## config.mk

```make
export PLATFORM = asap7
export DESIGN_NAME = key_debounce_ctrl
export DESIGN_NICKNAME = d
export VERILOG_FILES = /design/src/rtl/key_debounce_ctrl.sv
export SDC_FILE = /design/constraint.sdc
export NUM_CORES = 1
export LEC_CHECK = 0
export ABC_AREA = 1
export BUFFER_PORTS_ARGS = -buffer_cell BUFx3_ASAP7_75t_R
export CAP_MARGIN = 15
export CORE_AREA = 1 1 14.2 14.4
export CORNER = TC
export DETAILED_ROUTE_END_ITERATION = 8
export DIE_AREA = 0 0 15.2 15.4
export PLACE_DENSITY = 0.87
export SLEW_MARGIN = 5
export SYNTH_ARGS = -nofsm -noshare
export SYNTH_HDL_FRONTEND = slang
export SYNTH_SLANG_ARGS = --single-unit
```

## constraint.sdc

```tcl
# times in ps, capacitances in fF
create_clock -name sys_clk -period 480 [get_ports sys_clk]
set_input_delay 48 -clock sys_clk [delete_from_list [all_inputs] [get_ports sys_clk]]
set_output_delay 48 -clock sys_clk [all_outputs]
set_load 5 [all_outputs]
```

## src/rtl/key_debounce_ctrl.sv

```systemverilog
// Push-button front end: per-key synchroniser, debouncer and short/long press
// classifier, plus the LED speed/pause controls driven by keys 0 and 1.
module key_debounce_ctrl #(
    parameter int N_KEYS       = 2,
    parameter int DEBOUNCE_CYC = 270_000,
    parameter int LONG_CYC     = 27_000_000,
    parameter int CNT_W        = 25
) (
    input  logic              sys_clk,
    input  logic              sys_rst_n,
    input  logic [N_KEYS-1:0] key_n,
    output logic [N_KEYS-1:0] key_level,
    output logic [N_KEYS-1:0] key_press,
    output logic [N_KEYS-1:0] key_release,
    output logic [N_KEYS-1:0] key_short,
    output logic [N_KEYS-1:0] key_long,
    output logic [1:0]        speed_sel,
    output logic              pause
);

    typedef enum logic [1:0] {
        IDLE    = 2'd0,
        PRESSED = 2'd1,
        HELD    = 2'd2
    } key_state_e;

    localparam logic [CNT_W-1:0] DB_LAST   = CNT_W'(DEBOUNCE_CYC - 1);
    localparam logic [CNT_W-1:0] LONG_LAST = CNT_W'(LONG_CYC - 1);

    genvar gi;
    generate
        for (gi = 0; gi < N_KEYS; gi++) begin : g_key
            logic             sync_p0, sync_p1, pressed_s;
            logic             level_q;
            logic [CNT_W-1:0] db_cnt;
            logic [CNT_W-1:0] hold_cnt, hold_cnt_nxt;
            key_state_e       state, state_nxt;
            logic             press_nxt, release_nxt, short_nxt, long_nxt;
            logic             press_q, release_q, short_q, long_q;

            // Synchroniser stages; idle value 1 means released
            always_ff @(posedge sys_clk or negedge sys_rst_n) begin
                if (!sys_rst_n) begin
                    sync_p0 <= 1'b1;
                    sync_p1 <= 1'b1;
                end else begin
                    sync_p0 <= key_n[gi];
                    sync_p1 <= sync_p0;
                end
            end

            assign pressed_s = ~sync_p1;

            // Debounce: level follows only after DEBOUNCE_CYC consecutive disagreeing cycles
            always_ff @(posedge sys_clk or negedge sys_rst_n) begin
                if (!sys_rst_n) begin
                    level_q <= 1'b0;
                    db_cnt  <= '0;
                end else if (pressed_s == level_q) begin
                    db_cnt <= '0;
                end else if (db_cnt == DB_LAST) begin
                    level_q <= pressed_s;
                    db_cnt  <= '0;
                end else begin
                    db_cnt <= db_cnt + 1'b1;
                end
            end

            // Release is tested before the terminal count so it wins on a tie
            always_comb begin
                state_nxt    = state;
                hold_cnt_nxt = hold_cnt;
                press_nxt    = 1'b0;
                release_nxt  = 1'b0;
                short_nxt    = 1'b0;
                long_nxt     = 1'b0;
                case (state)
                    IDLE: begin
                        if (level_q) begin
                            press_nxt    = 1'b1;
                            hold_cnt_nxt = '0;
                            state_nxt    = PRESSED;
                        end
                    end
                    PRESSED: begin
                        if (!level_q) begin
                            release_nxt = 1'b1;
                            short_nxt   = 1'b1;
                            state_nxt   = IDLE;
                        end else if (hold_cnt == LONG_LAST) begin
                            long_nxt  = 1'b1;
                            state_nxt = HELD;
                        end else begin
                            hold_cnt_nxt = hold_cnt + 1'b1;
                        end
                    end
                    HELD: begin
                        if (!level_q) begin
                            release_nxt = 1'b1;
                            state_nxt   = IDLE;
                        end
                    end
                    default: state_nxt = IDLE;
                endcase
            end

            always_ff @(posedge sys_clk or negedge sys_rst_n) begin
                if (!sys_rst_n) begin
                    state     <= IDLE;
                    hold_cnt  <= '0;
                    press_q   <= 1'b0;
                    release_q <= 1'b0;
                    short_q   <= 1'b0;
                    long_q    <= 1'b0;
                end else begin
                    state     <= state_nxt;
                    hold_cnt  <= hold_cnt_nxt;
                    press_q   <= press_nxt;
                    release_q <= release_nxt;
                    short_q   <= short_nxt;
                    long_q    <= long_nxt;
                end
            end

            assign key_level[gi]   = level_q;
            assign key_press[gi]   = press_q;
            assign key_release[gi] = release_q;
            assign key_short[gi]   = short_q;
            assign key_long[gi]    = long_q;
        end
    endgenerate

    // Long press on key 1 restores defaults and outranks a same-cycle speed step
    always_ff @(posedge sys_clk or negedge sys_rst_n) begin
        if (!sys_rst_n) begin
            speed_sel <= 2'd0;
            pause     <= 1'b0;
        end else if (key_long[1]) begin
            speed_sel <= 2'd0;
            pause     <= 1'b0;
        end else begin
            if (key_short[0]) speed_sel <= speed_sel + 2'd1;
            if (key_short[1]) pause     <= ~pause;
        end
    end

endmodule

```

After elaboration in Yosys (flattened, before gate mapping)
Cells that the tools add are included.
Widths: inputs -> output; s select.
{"block": "word_totals", "register_bits": 121, "inputBits": 4, "out_inout_bits": 13, "word_cells": 108}
{"block": "classes", "addsub": 5, "n_eq_ne": 20, "muxes": 42, "bitwise": 5, "n_reduce_logical": 14}
{"cell": "$mux 25", "n": 10}
{"cell": "$add 25x1->25 const B", "n": 4}
{"cell": "$pmux 25 s2", "n": 2}
{"cell": "$eq 25x19->1 const B", "n": 2}
{"cell": "$eq 25x25->1 const B", "n": 2}
{"cell": "$mux 2", "n": 10}
{"cell": "$mux 1", "n": 18}
{"cell": "$ne 2x2->1 const B", "n": 8}
{"cell": "$pmux 2 s3", "n": 2}
{"cell": "$reduce_and 4->1", "n": 2}
{"cell": "$reduce_bool 2->1", "n": 4}
{"cell": "$ne 3x3->1 const B", "n": 2}
{"cell": "$reduce_and 3->1", "n": 2}
{"cell": "$not 1->1", "n": 5}
{"cell": "$eq 2x1->1 const B", "n": 2}
{"cell": "$eq 2x2->1 const B", "n": 2}
{"cell": "$logic_not 2->1", "n": 2}
{"cell": "$reduce_and 2->1", "n": 2}
{"cell": "$reduce_or 2->1", "n": 2}
{"cell": "$add 2x1->2 const B", "n": 1}
{"cell": "$eq 1x1->1", "n": 2}

Depth between registers and ports, before layout
Gate-level depths: netlist (run 1).
{"block": "logic_depth", "word_depth": 4, "mapped_depth": 10, "ltp_nobuf": 9}

Least setup slack after synthesis (run 1)
No wires, ideal clock.
{"block": "synth_path", "kind": "reg-to-reg", "from": "register g_key[0].hold_cnt[16]", "to": "register g_key[0].hold_cnt[0]", "setup_time_ps": 18.7, "arrival_time_ps": 269.1, "required_time_ps": 461.3, "setup_slack_ps": 192.2, "stages_incl_launch_ff": 9, "path_buffers": 1, "period_less_slack_ps": 287.8, "cell_sequence": "DFFASRHQNx1 -> NOR2x2 -> AND2x2 -> NAND2x1 -> NOR2x2 -> AOI21x1 -> BUFx3 -> AO21x1 -> AND2x2"}
{"block": "synth_via", "elab_chain_len": 3}
{"item": "from (decl)", "line_no": "36", "rtl": "logic [CNT_W-1:0] hold_cnt, hold_cnt_nxt;"}
{"item": "from (signal assigned)", "line_no": "117", "rtl": "hold_cnt <= hold_cnt_nxt;"}
{"item": "$eq 25x25->1", "line_no": "90", "rtl": "end else if (hold_cnt == LONG_LAST) begin"}
{"item": "$ne 2x2->1 (no line)"}
{"item": "$reduce_and 4->1 (no line)"}
No other way between the ends.
A chain may end at the register's enable or synchronous reset.

Worst setup path in the final report (run 1)
{"block": "layout_path", "from": "register g_key[1].hold_cnt[0]", "to": "register g_key[1].hold_cnt[13]"}
{"block": "layout_via", "elab_chain_len": 4, "elab_cells_between_ends": 7, "classes_between": "add/sub: 1; eq/ne: 2; mux: 3; reduce/logical: 1"}
{"item": "from (decl)", "line_no": "36"}
{"item": "from (signal assigned)", "line_no": "117"}
{"item": "$add 25x1->25", "line_no": "94", "rtl": "hold_cnt_nxt = hold_cnt + 1'b1;"}
{"item": "$mux 25", "line_no": "90"}
{"item": "$mux 25", "line_no": "86", "rtl": "if (!level_q) begin"}
{"item": "$pmux 25 s2", "line_no": "77", "rtl": "case (state)"}
Parallel ways exist; a longest one is shown, timed or not. The select of a mux whose other input is x is not followed.

==> run summary, run 1 <==
Slew Viols, Final: 0
# Max-Cap Violations: 0
Yosys cell types: 29
Clock power share: 65.0%
Reg2reg start: g_key[1].hold_cnt[0]
Pwr Density: 4220 nW/um^2
Comb power frac: 4.4%
Total net switching power: 0.000140 W
Type of the worst min-delay path: primary input to asynchronous set/reset pin
Final antenna-violating net count: 0
Register area share after synthesis: 39.5%
Asr flop ratio synth: 100%
Tot GR Track Use: 10.4%
Root buffer cell: BUFx4
WP buf/inv: 1
Ant diodes: 0
RSZ-0062 raised after global routing: no
CTS H-tree lvls: 4
Vias: 7549
PortBufs: 16
CP Cell Sequence: NOR2x2, AND3x1, NAND2x1, OAI21x1, BUFx6f, OAI21x1, NOR2x1
Drt drc: 0
Final wirelength: 1.92 mm
Slowest stage delay, CP: 74 ps
Largest net degree at the start of global routing: 85
Layout area overhead: 12.5%
RD Place Congestion: 0.550
Reg area: 45.9 um^2
Post-Place Worst Slack: 125 ps
Final worst path period need: 360 ps
Ports: 17
CP required: 543 ps
Dpl hpwl: 1.37 mm
Yosys warns: 1
Clk buf depth: 2
Leak: 94.4 nW
Post-layout util: 75.2%
Status: finished clean
Top_reg_cell synth: DFFASRHQNx1
FILL cells: 876
Placed insts: 1091
Syn avg cell area: 0.131 um^2
CTS resizes: 0
CTS tree: done
Crit path kind: register to register
Number of global-route vias before repair: 7066
CTS buffer count: 17
Chip Height: 15.4 um
CP max-delay cell: DFFASRHQNx1
Worst slew pin tran: 206 ps
DRT iter0 DRCs: 158
Initial Utilization: 66.9%
Site Rows: 49
Core ar.: 174 um^2
FF-to-FF path depth: 7
Relative slew margins: 35.6%
Period utilisation layout: 74.9%
CTS Sinks: 121
Die area: 234 um^2
First-pass GRT wire length: 3.23 mm
Critical path fanouts, max: 14
Cell mode on critical path: OAI21x1
CP Capture Type: register
Setup_tns: 0 ps
Reg power frac: 30.5%
Mapped Area: 116 um^2
Startpoint Class: register
Die width: 15.2 um
FMAX: 2.78 GHz
Worst-Skew Late Latency: 84 ps
Clock Skews: 5.63 ps
Yosys reg bits: 121
Layout Nets: 1028
Net Sw Frac: 25.3%
Multi-input logic area: 62.6 um^2
Reg clk slew, reported paths: 14 ps
Post-route insts no fill: 1134
P_int: 0.000412 W
Cell count after synthesis: 884
Worst r2r dst: g_key[1].hold_cnt[13]
CP top delay family: simple AND/OR/NAND/NOR gates
DR pass1 iterations: 3
Final setup viols: 0
Final Hold Fails: 0
CP arrival: 423 ps
FF-to-FF setup slack: 120 ps
Layout cell share with drive strength beyond 1: 16.9%
Vias per cell: 6.66
Grt ovf: 0
Final setup margin: 120 ps
VDD IR max: 0.00212 V
Drt wl/cell: 1.69 um
-- timing repair --
item | CTS | global route
hold buffers | 6 | 3
endpoints found under the hold margin | 2 | 26
setup buffers | 0 | 0
-- state kept, by name, summed over array words and instances (netlist names) --
| name | cells |
|---|---|
| pause | 1 |
| g_key.state | 4 |
| g_key.level_q | 2 |
| g_key.db_cnt | 50 |
| g_key.sync_p0 | 2 |
| speed_sel | 2 |
| g_key.sync_p1 | 2 |
| g_key.short_q | 2 |
| g_key.hold_cnt | 50 |
| g_key.release_q | 2 |
| g_key.press_q | 2 |
| g_key.long_q | 2 |
-- stage by stage --
stage / total power, W / hold slack (ps) / instance area [um^2]
after global placement: 0.000193 / 46.8 / 123
after detailed placement: 0.000193 / 47.1 / 123
after floorplan: 0.000186 / 21.3 / 121
after global routing: 0.000565 / 2.45 / 131
after CTS: 0.000550 / 12.9 / 130
final: 0.000551 / 5.31 / 131
-- cells by family after synthesis --
group,after synthesis,synth area share (%)
other,1,0.0377
AOI/OAI and AO/OA,150,14.0
and+or+nand+nor,446,36.9
buffers and inverters,145,6.59
DFF,121,39.5
xor gates and xnor gates,21,2.90
-- how the worst max path moves through the flow --
stage                                startpoint  slack (ps)                    end  cells after the start
after floorplan           g_key[0].hold_cnt[16]         192   g_key[0].hold_cnt[0]                      8
after global placement     g_key[1].hold_cnt[0]         130  g_key[1].hold_cnt[15]                      7
after detailed placement   g_key[1].hold_cnt[0]         125  g_key[1].hold_cnt[15]                      7
after CTS                  g_key[1].hold_cnt[7]         123  g_key[1].hold_cnt[23]                      9
after global routing       g_key[1].hold_cnt[0]         107  g_key[1].hold_cnt[13]                      7
final                      g_key[1].hold_cnt[0]         120  g_key[1].hold_cnt[13]                      7
-- synthesized netlist by cell type (all sizes together), types with 19 or more instances --
cell type	instances	area, um^2
AND2	53	4.69
BUF	30	2.58
INV	115	5.07
AO21	35	3.06
NAND2	115	10.5
AND3	49	4.29
OAI21	57	6.65
AND4	22	2.25
NOR3	19	3.05
DFFASRHQN	121	45.9
NOR2	154	13.8
AOI21	40	4.67
-- layer usage --
layer	global-route usage [%]	routed length [um]	vias to the layer above
M1	-	-	2968
M2	24.0	712	4215
M3	21.7	1020	335
M4	2.60	151	31
M5	2.25	30	0
M6	0	0	0
M7	0	0	-
-- area by class of cell --
type | count | area share, %
inverter | 115 | 3.88
sequential | 121 | 35.1
tap | 98 | 2.19
tie | 121 | 4.05
multi-input combinational | 617 | 47.9
clock inverter | 2 | 0.112
timing repair buffer | 31 | 2.47
clock buffer | 29 | 4.29
-- worst min-delay path: stages --
cell,delay (ps)
BUFx2,13
BUFx2,16
BUFx3,18
BUFx16f,22
-- power by group through the flow --
| stage | combinational (W) | clock, W | sequential, W |
|---|---|---|---|
| floorplan | 0.0000141 | 0 | 0.000172 |
| global placement | 0.0000210 | 0 | 0.000172 |
| finish | 0.0000244 | 0.000359 | 0.000168 |
| detailed placement | 0.0000211 | 0 | 0.000172 |
| global route | 0.0000261 | 0.000370 | 0.000168 |
| CTS | 0.0000220 | 0.000360 | 0.000168 |
-- cells in the final DEF (no fill, tap or decap) --
cell         instances
BUFx3               17
AND3x1              49
NOR3x1              19
AND2x4               1
BUFx16f              2
NOR2x1             149
BUFx2               10
AOI211x1             1
NOR2x2               5
INVx4                1
AND2x2              52
AND4x1              22
BUFx6f               3
XOR2x2              18
OAI21x1             57
DFFASRHQNx1        121
BUFx4                1
INVx3                2
NAND2x2              8
AO21x1              35
NAND3x1             18
AOI21x1             40
OR2x2                8
BUFx10              24
INVx1              114
OR3x1                4
NAND2x1            107
BUFx8                3
XNOR2x2              3
TIEHIx1            121
OR4x1                4
OA21x2              17
Note: power is estimated with default switching activity, not from simulation.
==> run 2, diff against run 1 <==
--- a/config.mk
+++ b/config.mk
@@ -8,11 +8,11 @@
 export ABC_AREA = 1
 export BUFFER_PORTS_ARGS = -buffer_cell BUFx3_ASAP7_75t_R
 export CAP_MARGIN = 15
-export CORE_AREA = 1 1 14.2 14.4
+export CORE_AREA = 1 1 15.4 15.6
 export CORNER = TC
 export DETAILED_ROUTE_END_ITERATION = 8
-export DIE_AREA = 0 0 15.2 15.4
-export PLACE_DENSITY = 0.87
+export DIE_AREA = 0 0 16.4 16.6
+export PLACE_DENSITY = 0.78
 export SLEW_MARGIN = 5
 export SYNTH_ARGS = -nofsm -noshare
 export SYNTH_HDL_FRONTEND = slang
==> constraint.sdc (replaced) <==
# times in ps, capacitances in fF
create_clock -name sys_clk -period 290 [get_ports sys_clk]
set_input_delay 29 -clock sys_clk [delete_from_list [all_inputs] [get_ports sys_clk]]
set_output_delay 29 -clock sys_clk [all_outputs]
set_load 5 [all_outputs]
==> run summary, run 2 (synthesis gave the netlist of run 1 again) <==
PortBufs: 16
Root buffer cell: BUFx4
CTS buffer count: 17
M4 usage: 2.38%
CP max-delay cell: DFFASRHQNx1
CP Capture Type: register
Ant diodes: 0
GR peak layer: M2
CP required: 353 ps
Period utilisation layout: 96.4%
Final antenna-violating net count: 0
Setup_tns: 0 ps
RSZ-0062 raised after global routing: no
Drt wl/cell: 1.65 um
Clk buf depth: 2
Worst slew pin tran: 108 ps
CTS tree: done
Dpl hpwl: 1.50 mm
Startpoint Class: register
Final setup viols: 0
CTS H-tree lvls: 4
FILL cells: 1087
Vias per cell: 6.46
GR M2 Demand/Resource: 21.7%
Site Rows: 53
Die width: 16.4 um
CP Cell Sequence: NOR2x1, NAND2x1, NOR2x1, BUFx3, AND2x2, NAND3x1, AND2x2, AND2x2
CTS Sinks: 121
Most frequent cells in the layout: 147 x NOR2x1, 121 x DFFASRHQNx1, 121 x TIEHIx1
Ports: 17
Core ar.: 206 um^2
FMAX: 3.58 GHz
RD Place Congestion: 0.580
Reg area: 45.9 um^2
Status: finished clean
DR pass1 iterations: 4
Initial Utilization: 56.5%
Final worst path period need: 279 ps
FF-to-FF setup slack: 11 ps
Clock Skews: 5.34 ps
Slowest stage delay, CP: 70 ps
Vias: 7835
Final Hold Fails: 0
Cell mode on critical path: AND2x2
# Max-Cap Violations: 0
Most common cell after layout, fill and taps aside: NOR2x1
Die area: 272 um^2
Layout area overhead: 17.2%
Multi-input logic area: 62.7 um^2
Final wirelength: 2.00 mm
VDD IR max: 0.00386 V
First-pass GRT wire length: 3.36 mm
Pwr Density: 6200 nW/um^2
Grt ovf: 0
CP top delay family: simple AND/OR/NAND/NOR gates
Type of the worst min-delay path: primary input to asynchronous set/reset pin
Critical path fanouts, max: 7
Layout Nets: 1099
Stages on the worst setup path: 8
Crit path kind: register to register
Tot GR Track Use: 9.35%
Layout cell share with drive strength beyond 1: 22.4%
Drt drc: 0
Slew Viols, Final: 0
Chip Height: 16.6 um
Placed Area: 130 um^2
WP buf/inv: 1
CP arrival: 343 ps
Largest net degree at the start of global routing: 50
Relative slew margins: 66.3%
Reg clk slew, reported paths: 15 ps
Worst-Skew Late Latency: 84 ps
Final instance area: 136 um^2
Number of global-route vias before repair: 7387
FF-to-FF path depth: 8
DRT iter0 DRCs: 95
Biggest regs: g_key.db_cnt x50, g_key.hold_cnt x50, g_key.state x4
GR Layer Usage M3: 19.8%
Leak: 106 nW
[run 2: changes by cell type in the layout (fill, tap and decap cells not counted)]
cell | before | now
INVx5 | 0 | 2
INVx3 | 2 | 3
BUFx2 | 10 | 12
NAND2x2 | 8 | 9
BUFx10 | 24 | 19
BUFx16f | 2 | 0
BUFx3 | 17 | 84
BUFx8 | 3 | 1
INVx4 | 1 | 5
NAND2x1 | 107 | 106
NOR2x2 | 5 | 7
NOR2x1 | 149 | 147
BUFx6f | 3 | 5
BUFx4f | 0 | 1
[run 2: through the flow]
step	utilization [%]	std cells	hold WS (ps)	total power [W]	setup WS, ps
2_1_floorplan	-	1004	2.33	0.000308	2.16
3_3_place_gp	63.0	1164	33.0	0.000323	10.3
3_5_place_dp	63.0	1164	33.2	0.000323	8.14
4_1_cts	65.8	1206	9.18	0.000846	2.16
5_1_grt	66.2	1212	7.91	0.000867	0.494
6_report	66.2	1212	11.3	0.000843	10.6
[run 2: routing by layer]
layer	wire length [um]	share of wire (%)
M2	756	38
M3	1060	53
M4	150	7.5
M5	24	1.2
M6	0	0
M7	0	0
[run 2: repair_timing]
| action | 4_1_cts | 5_1_grt |
|---|---|---|
| hold buffers | 12 | 0 |
| setup buffers | 0 | 5 |
| endpoints found under the hold margin | 42 | 0 |
| resized for setup | 0 | 5 |
| setup endpoints to repair | 0 | 5 |
[run 2: path summary, 6_finish.rpt]
check / start / to
max: g_key[1].db_cnt[4] / g_key[1].db_cnt[23]
min: sys_rst_n / g_key[1].db_cnt[7]
max reg2reg: g_key[1].db_cnt[4] / g_key[1].db_cnt[23]
min reg2reg: g_key[1].sync_p0 / g_key[1].sync_p1
max in group asynchronous: sys_rst_n / g_key[0].sync_p1
min in group sys_clk: key_n[1] / g_key[1].sync_p0
[run 2: power breakdown]
part | total [W] | internal [W] | switching, W
registers | 0.000278 | 0.000276 | 0.00000194
logic | 0.0000424 | 0.0000110 | 0.0000313
clock network | 0.000523 | 0.000309 | 0.000214
total | 0.000843 | 0.000596 | 0.000247
[run 2: layout make-up]
class,count,area share (%)
well taps,106,2.27
clock inverters,9,0.568
clock buffers,21,3.05
repair buffers,102,6.67
tie cells,121,3.89
flip-flops and latches,121,33.7
multi-input cells,617,46.1
inverters,115,3.73
[run 2: worst register-to-register path: stages, from the launching register on]
cell	delay, ps
DFFASRHQNx1	70
NOR2x1	25
NAND2x1	19
NOR2x1	18
BUFx3	30
AND2x2	31
NAND3x1	22
AND2x2	25
AND2x2	19
==> run 3, diff against run 2 <==
--- a/config.mk
+++ b/config.mk
@@ -8,11 +8,11 @@
 export ABC_AREA = 1
 export BUFFER_PORTS_ARGS = -buffer_cell BUFx3_ASAP7_75t_R
 export CAP_MARGIN = 15
-export CORE_AREA = 1 1 15.4 15.6
+export CORE_AREA = 1 1 14.7 14.9
 export CORNER = TC
 export DETAILED_ROUTE_END_ITERATION = 8
-export DIE_AREA = 0 0 16.4 16.6
-export PLACE_DENSITY = 0.78
+export DIE_AREA = 0 0 15.7 15.9
+export PLACE_DENSITY = 0.82
 export SLEW_MARGIN = 5
 export SYNTH_ARGS = -nofsm -noshare
 export SYNTH_HDL_FRONTEND = slang
==> constraint.sdc (replaced) <==
# times in ps, capacitances in fF
create_clock -name sys_clk -period 310 [get_ports sys_clk]
set_input_delay 31 -clock sys_clk [delete_from_list [all_inputs] [get_ports sys_clk]]
set_output_delay 31 -clock sys_clk [all_outputs]
set_load 5 [all_outputs]
==> run summary, run 3 (synthesis gave the netlist of run 1 again) <==
Pwr Density: 6130 nW/um^2
Comb power frac: 4.6%
Drt wl/cell: 1.74 um
Leak: 98.6 nW
CTS buffer count: 17
Worst slew pin tran: 130 ps
Clock Skews: 5.83 ps
Worst-Skew Late Latency: 83 ps
Cell mode on critical path: AND2x2
Die width: 15.7 um
Most common cell after layout, fill and taps aside: NOR2x1
Critical path fanouts, max: 26
CTS Sinks: 121
CTS tree: done
Root buffer cell: BUFx4
DR pass1 iterations: 3
Vias: 7821
Crit path kind: register to register
Relative slew margins: 59.2%
First-pass GRT wire length: 3.38 mm
Final antenna-violating net count: 0
CTS H-tree lvls: 4
Final wirelength: 2.04 mm
Layout area overhead: 14.3%
Setup_tns: 0 ps
Type of the worst min-delay path: primary input to asynchronous set/reset pin
Largest net degree at the start of global routing: 39
CP Cell Sequence: NOR2x1, AND2x2, NAND2x1, NOR2x2, AOI21x1, INVx5, OAI21x1, AND2x2
Post-Place Worst Slack: 7.06 ps
Startpoint Class: register
Clk buf depth: 2
Final setup viols: 0
CP required: 373 ps
DRT iter0 DRCs: 124
Clock power share: 63.4%
Layout cell share with drive strength beyond 1: 19.7%
Slowest stage delay, CP: 71 ps
Number of global-route vias before repair: 7337
Tot GR Track Use: 10.4%
Dpl hpwl: 1.50 mm
Ports: 17
FMAX: 3.27 GHz
Status: finished clean
Final worst path period need: 306 ps
Slew Viols, Final: 0
RD Place Congestion: 0.559
CP max-delay cell: DFFASRHQNx1
CP arrival: 369 ps
VDD IR max: 0.00352 V
P_int: 0.000595 W
Die area: 250 um^2
Most frequent cells in the layout: 147 x NOR2x1, 121 x DFFASRHQNx1, 121 x TIEHIx1
Grt ovf: 0
PortBufs: 16
CP Capture Type: register
Site Rows: 51
# Max-Cap Violations: 0
Layout Nets: 1061
Net Sw Frac: 26.9%
Chip Height: 15.9 um
FILL cells: 1025
FF-to-FF path depth: 8
Drt drc: 0
Initial Utilization: 61.7%
Final Hold Fails: 0
RSZ-0062 raised after global routing: yes
Min Hold Slack: 17.0 ps
Period utilisation layout: 98.7%
Biggest regs: g_key.db_cnt x50, g_key.hold_cnt x50, g_key.state x4
Reg clk slew, reported paths: 15 ps
Total net switching power: 0.000219 W
Final setup margin: 4.04 ps
Ant diodes: 0
Reg power frac: 32.0%
Vias per cell: 6.67
Core ar.: 188 um^2
## run 3: layout make-up
cell class	instances	area (um^2)	share of cell area [%]
Timing Repair Buffer	64	5.53	4.16
Multi-Input combinational cell	617	62.7	47.2
Tie cell	121	5.29	3.99
Clock buffer	28	5.00	3.77
Sequential cell	121	45.9	34.6
Inverter	115	5.09	3.83
Clock inverter	4	0.306	0.231
Tap cell	102	2.97	2.24
## run 3: per-stage QoR
| step | power (W) | cells | instance area (um^2) | utilization, % |
|---|---|---|---|---|
| floorplan | 0.000288 | 1004 | 121 | - |
| CTS | 0.000816 | 1169 | 132 | 70.3 |
| global route | 0.000836 | 1172 | 133 | 70.6 |
| finish | 0.000814 | 1172 | 133 | 70.6 |
| global placement | 0.000300 | 1124 | 126 | 67.0 |
| detailed placement | 0.000301 | 1124 | 126 | 67.0 |
## run 3: repair_timing
action,CTS,global route
hold buffers,13,0
gates resized for setup,0,3
endpoints found under the hold margin,34,0
setup endpoints to repair,0,12
setup buffers,0,3
## run 3: power groups by stage
stage	Sequential [W]	Clock, W	Combinational (W)
after global placement	0.000266	0	0.0000342
after detailed placement	0.000266	0	0.0000344
after CTS	0.000260	0.000518	0.0000375
after floorplan	0.000266	0	0.0000218
after global routing	0.000260	0.000535	0.0000406
final	0.000260	0.000516	0.0000378
## run 3: routing by layer
metal	wire length, um	vias to the layer above	share of wire [%]	global-route usage, %
M3	1090	373	53	22.7
M4	171	22	8.4	2.14
M5	21	0	1.0	1.65
M1	-	3035	-	-
M2	758	4391	37	23.9
M7	0	-	0	0
M6	0	0	0	0
## run 3: worst paths after layout
path	startpoint	end	slack, ps
max	g_key[0].hold_cnt[20]	g_key[0].hold_cnt[3]	4
min	sys_rst_n	g_key[1].hold_cnt[20]	17
max reg2reg	g_key[0].hold_cnt[20]	g_key[0].hold_cnt[3]	4
min reg2reg	g_key[1].sync_p0	g_key[1].sync_p1	46
max in group asynchronous	sys_rst_n	g_key[0].db_cnt[16]	228
min in group sys_clk	key_n[1]	g_key[1].sync_p0	17
## run 3: critical path, delay by kind of cell (launching register included)
family | cells | cell delay [ps]
AND/OR/NAND/NOR | 5 | 119
flip-flops | 1 | 71
AO/OA/AOI/OAI | 2 | 51
buffers and inverters | 1 | 42
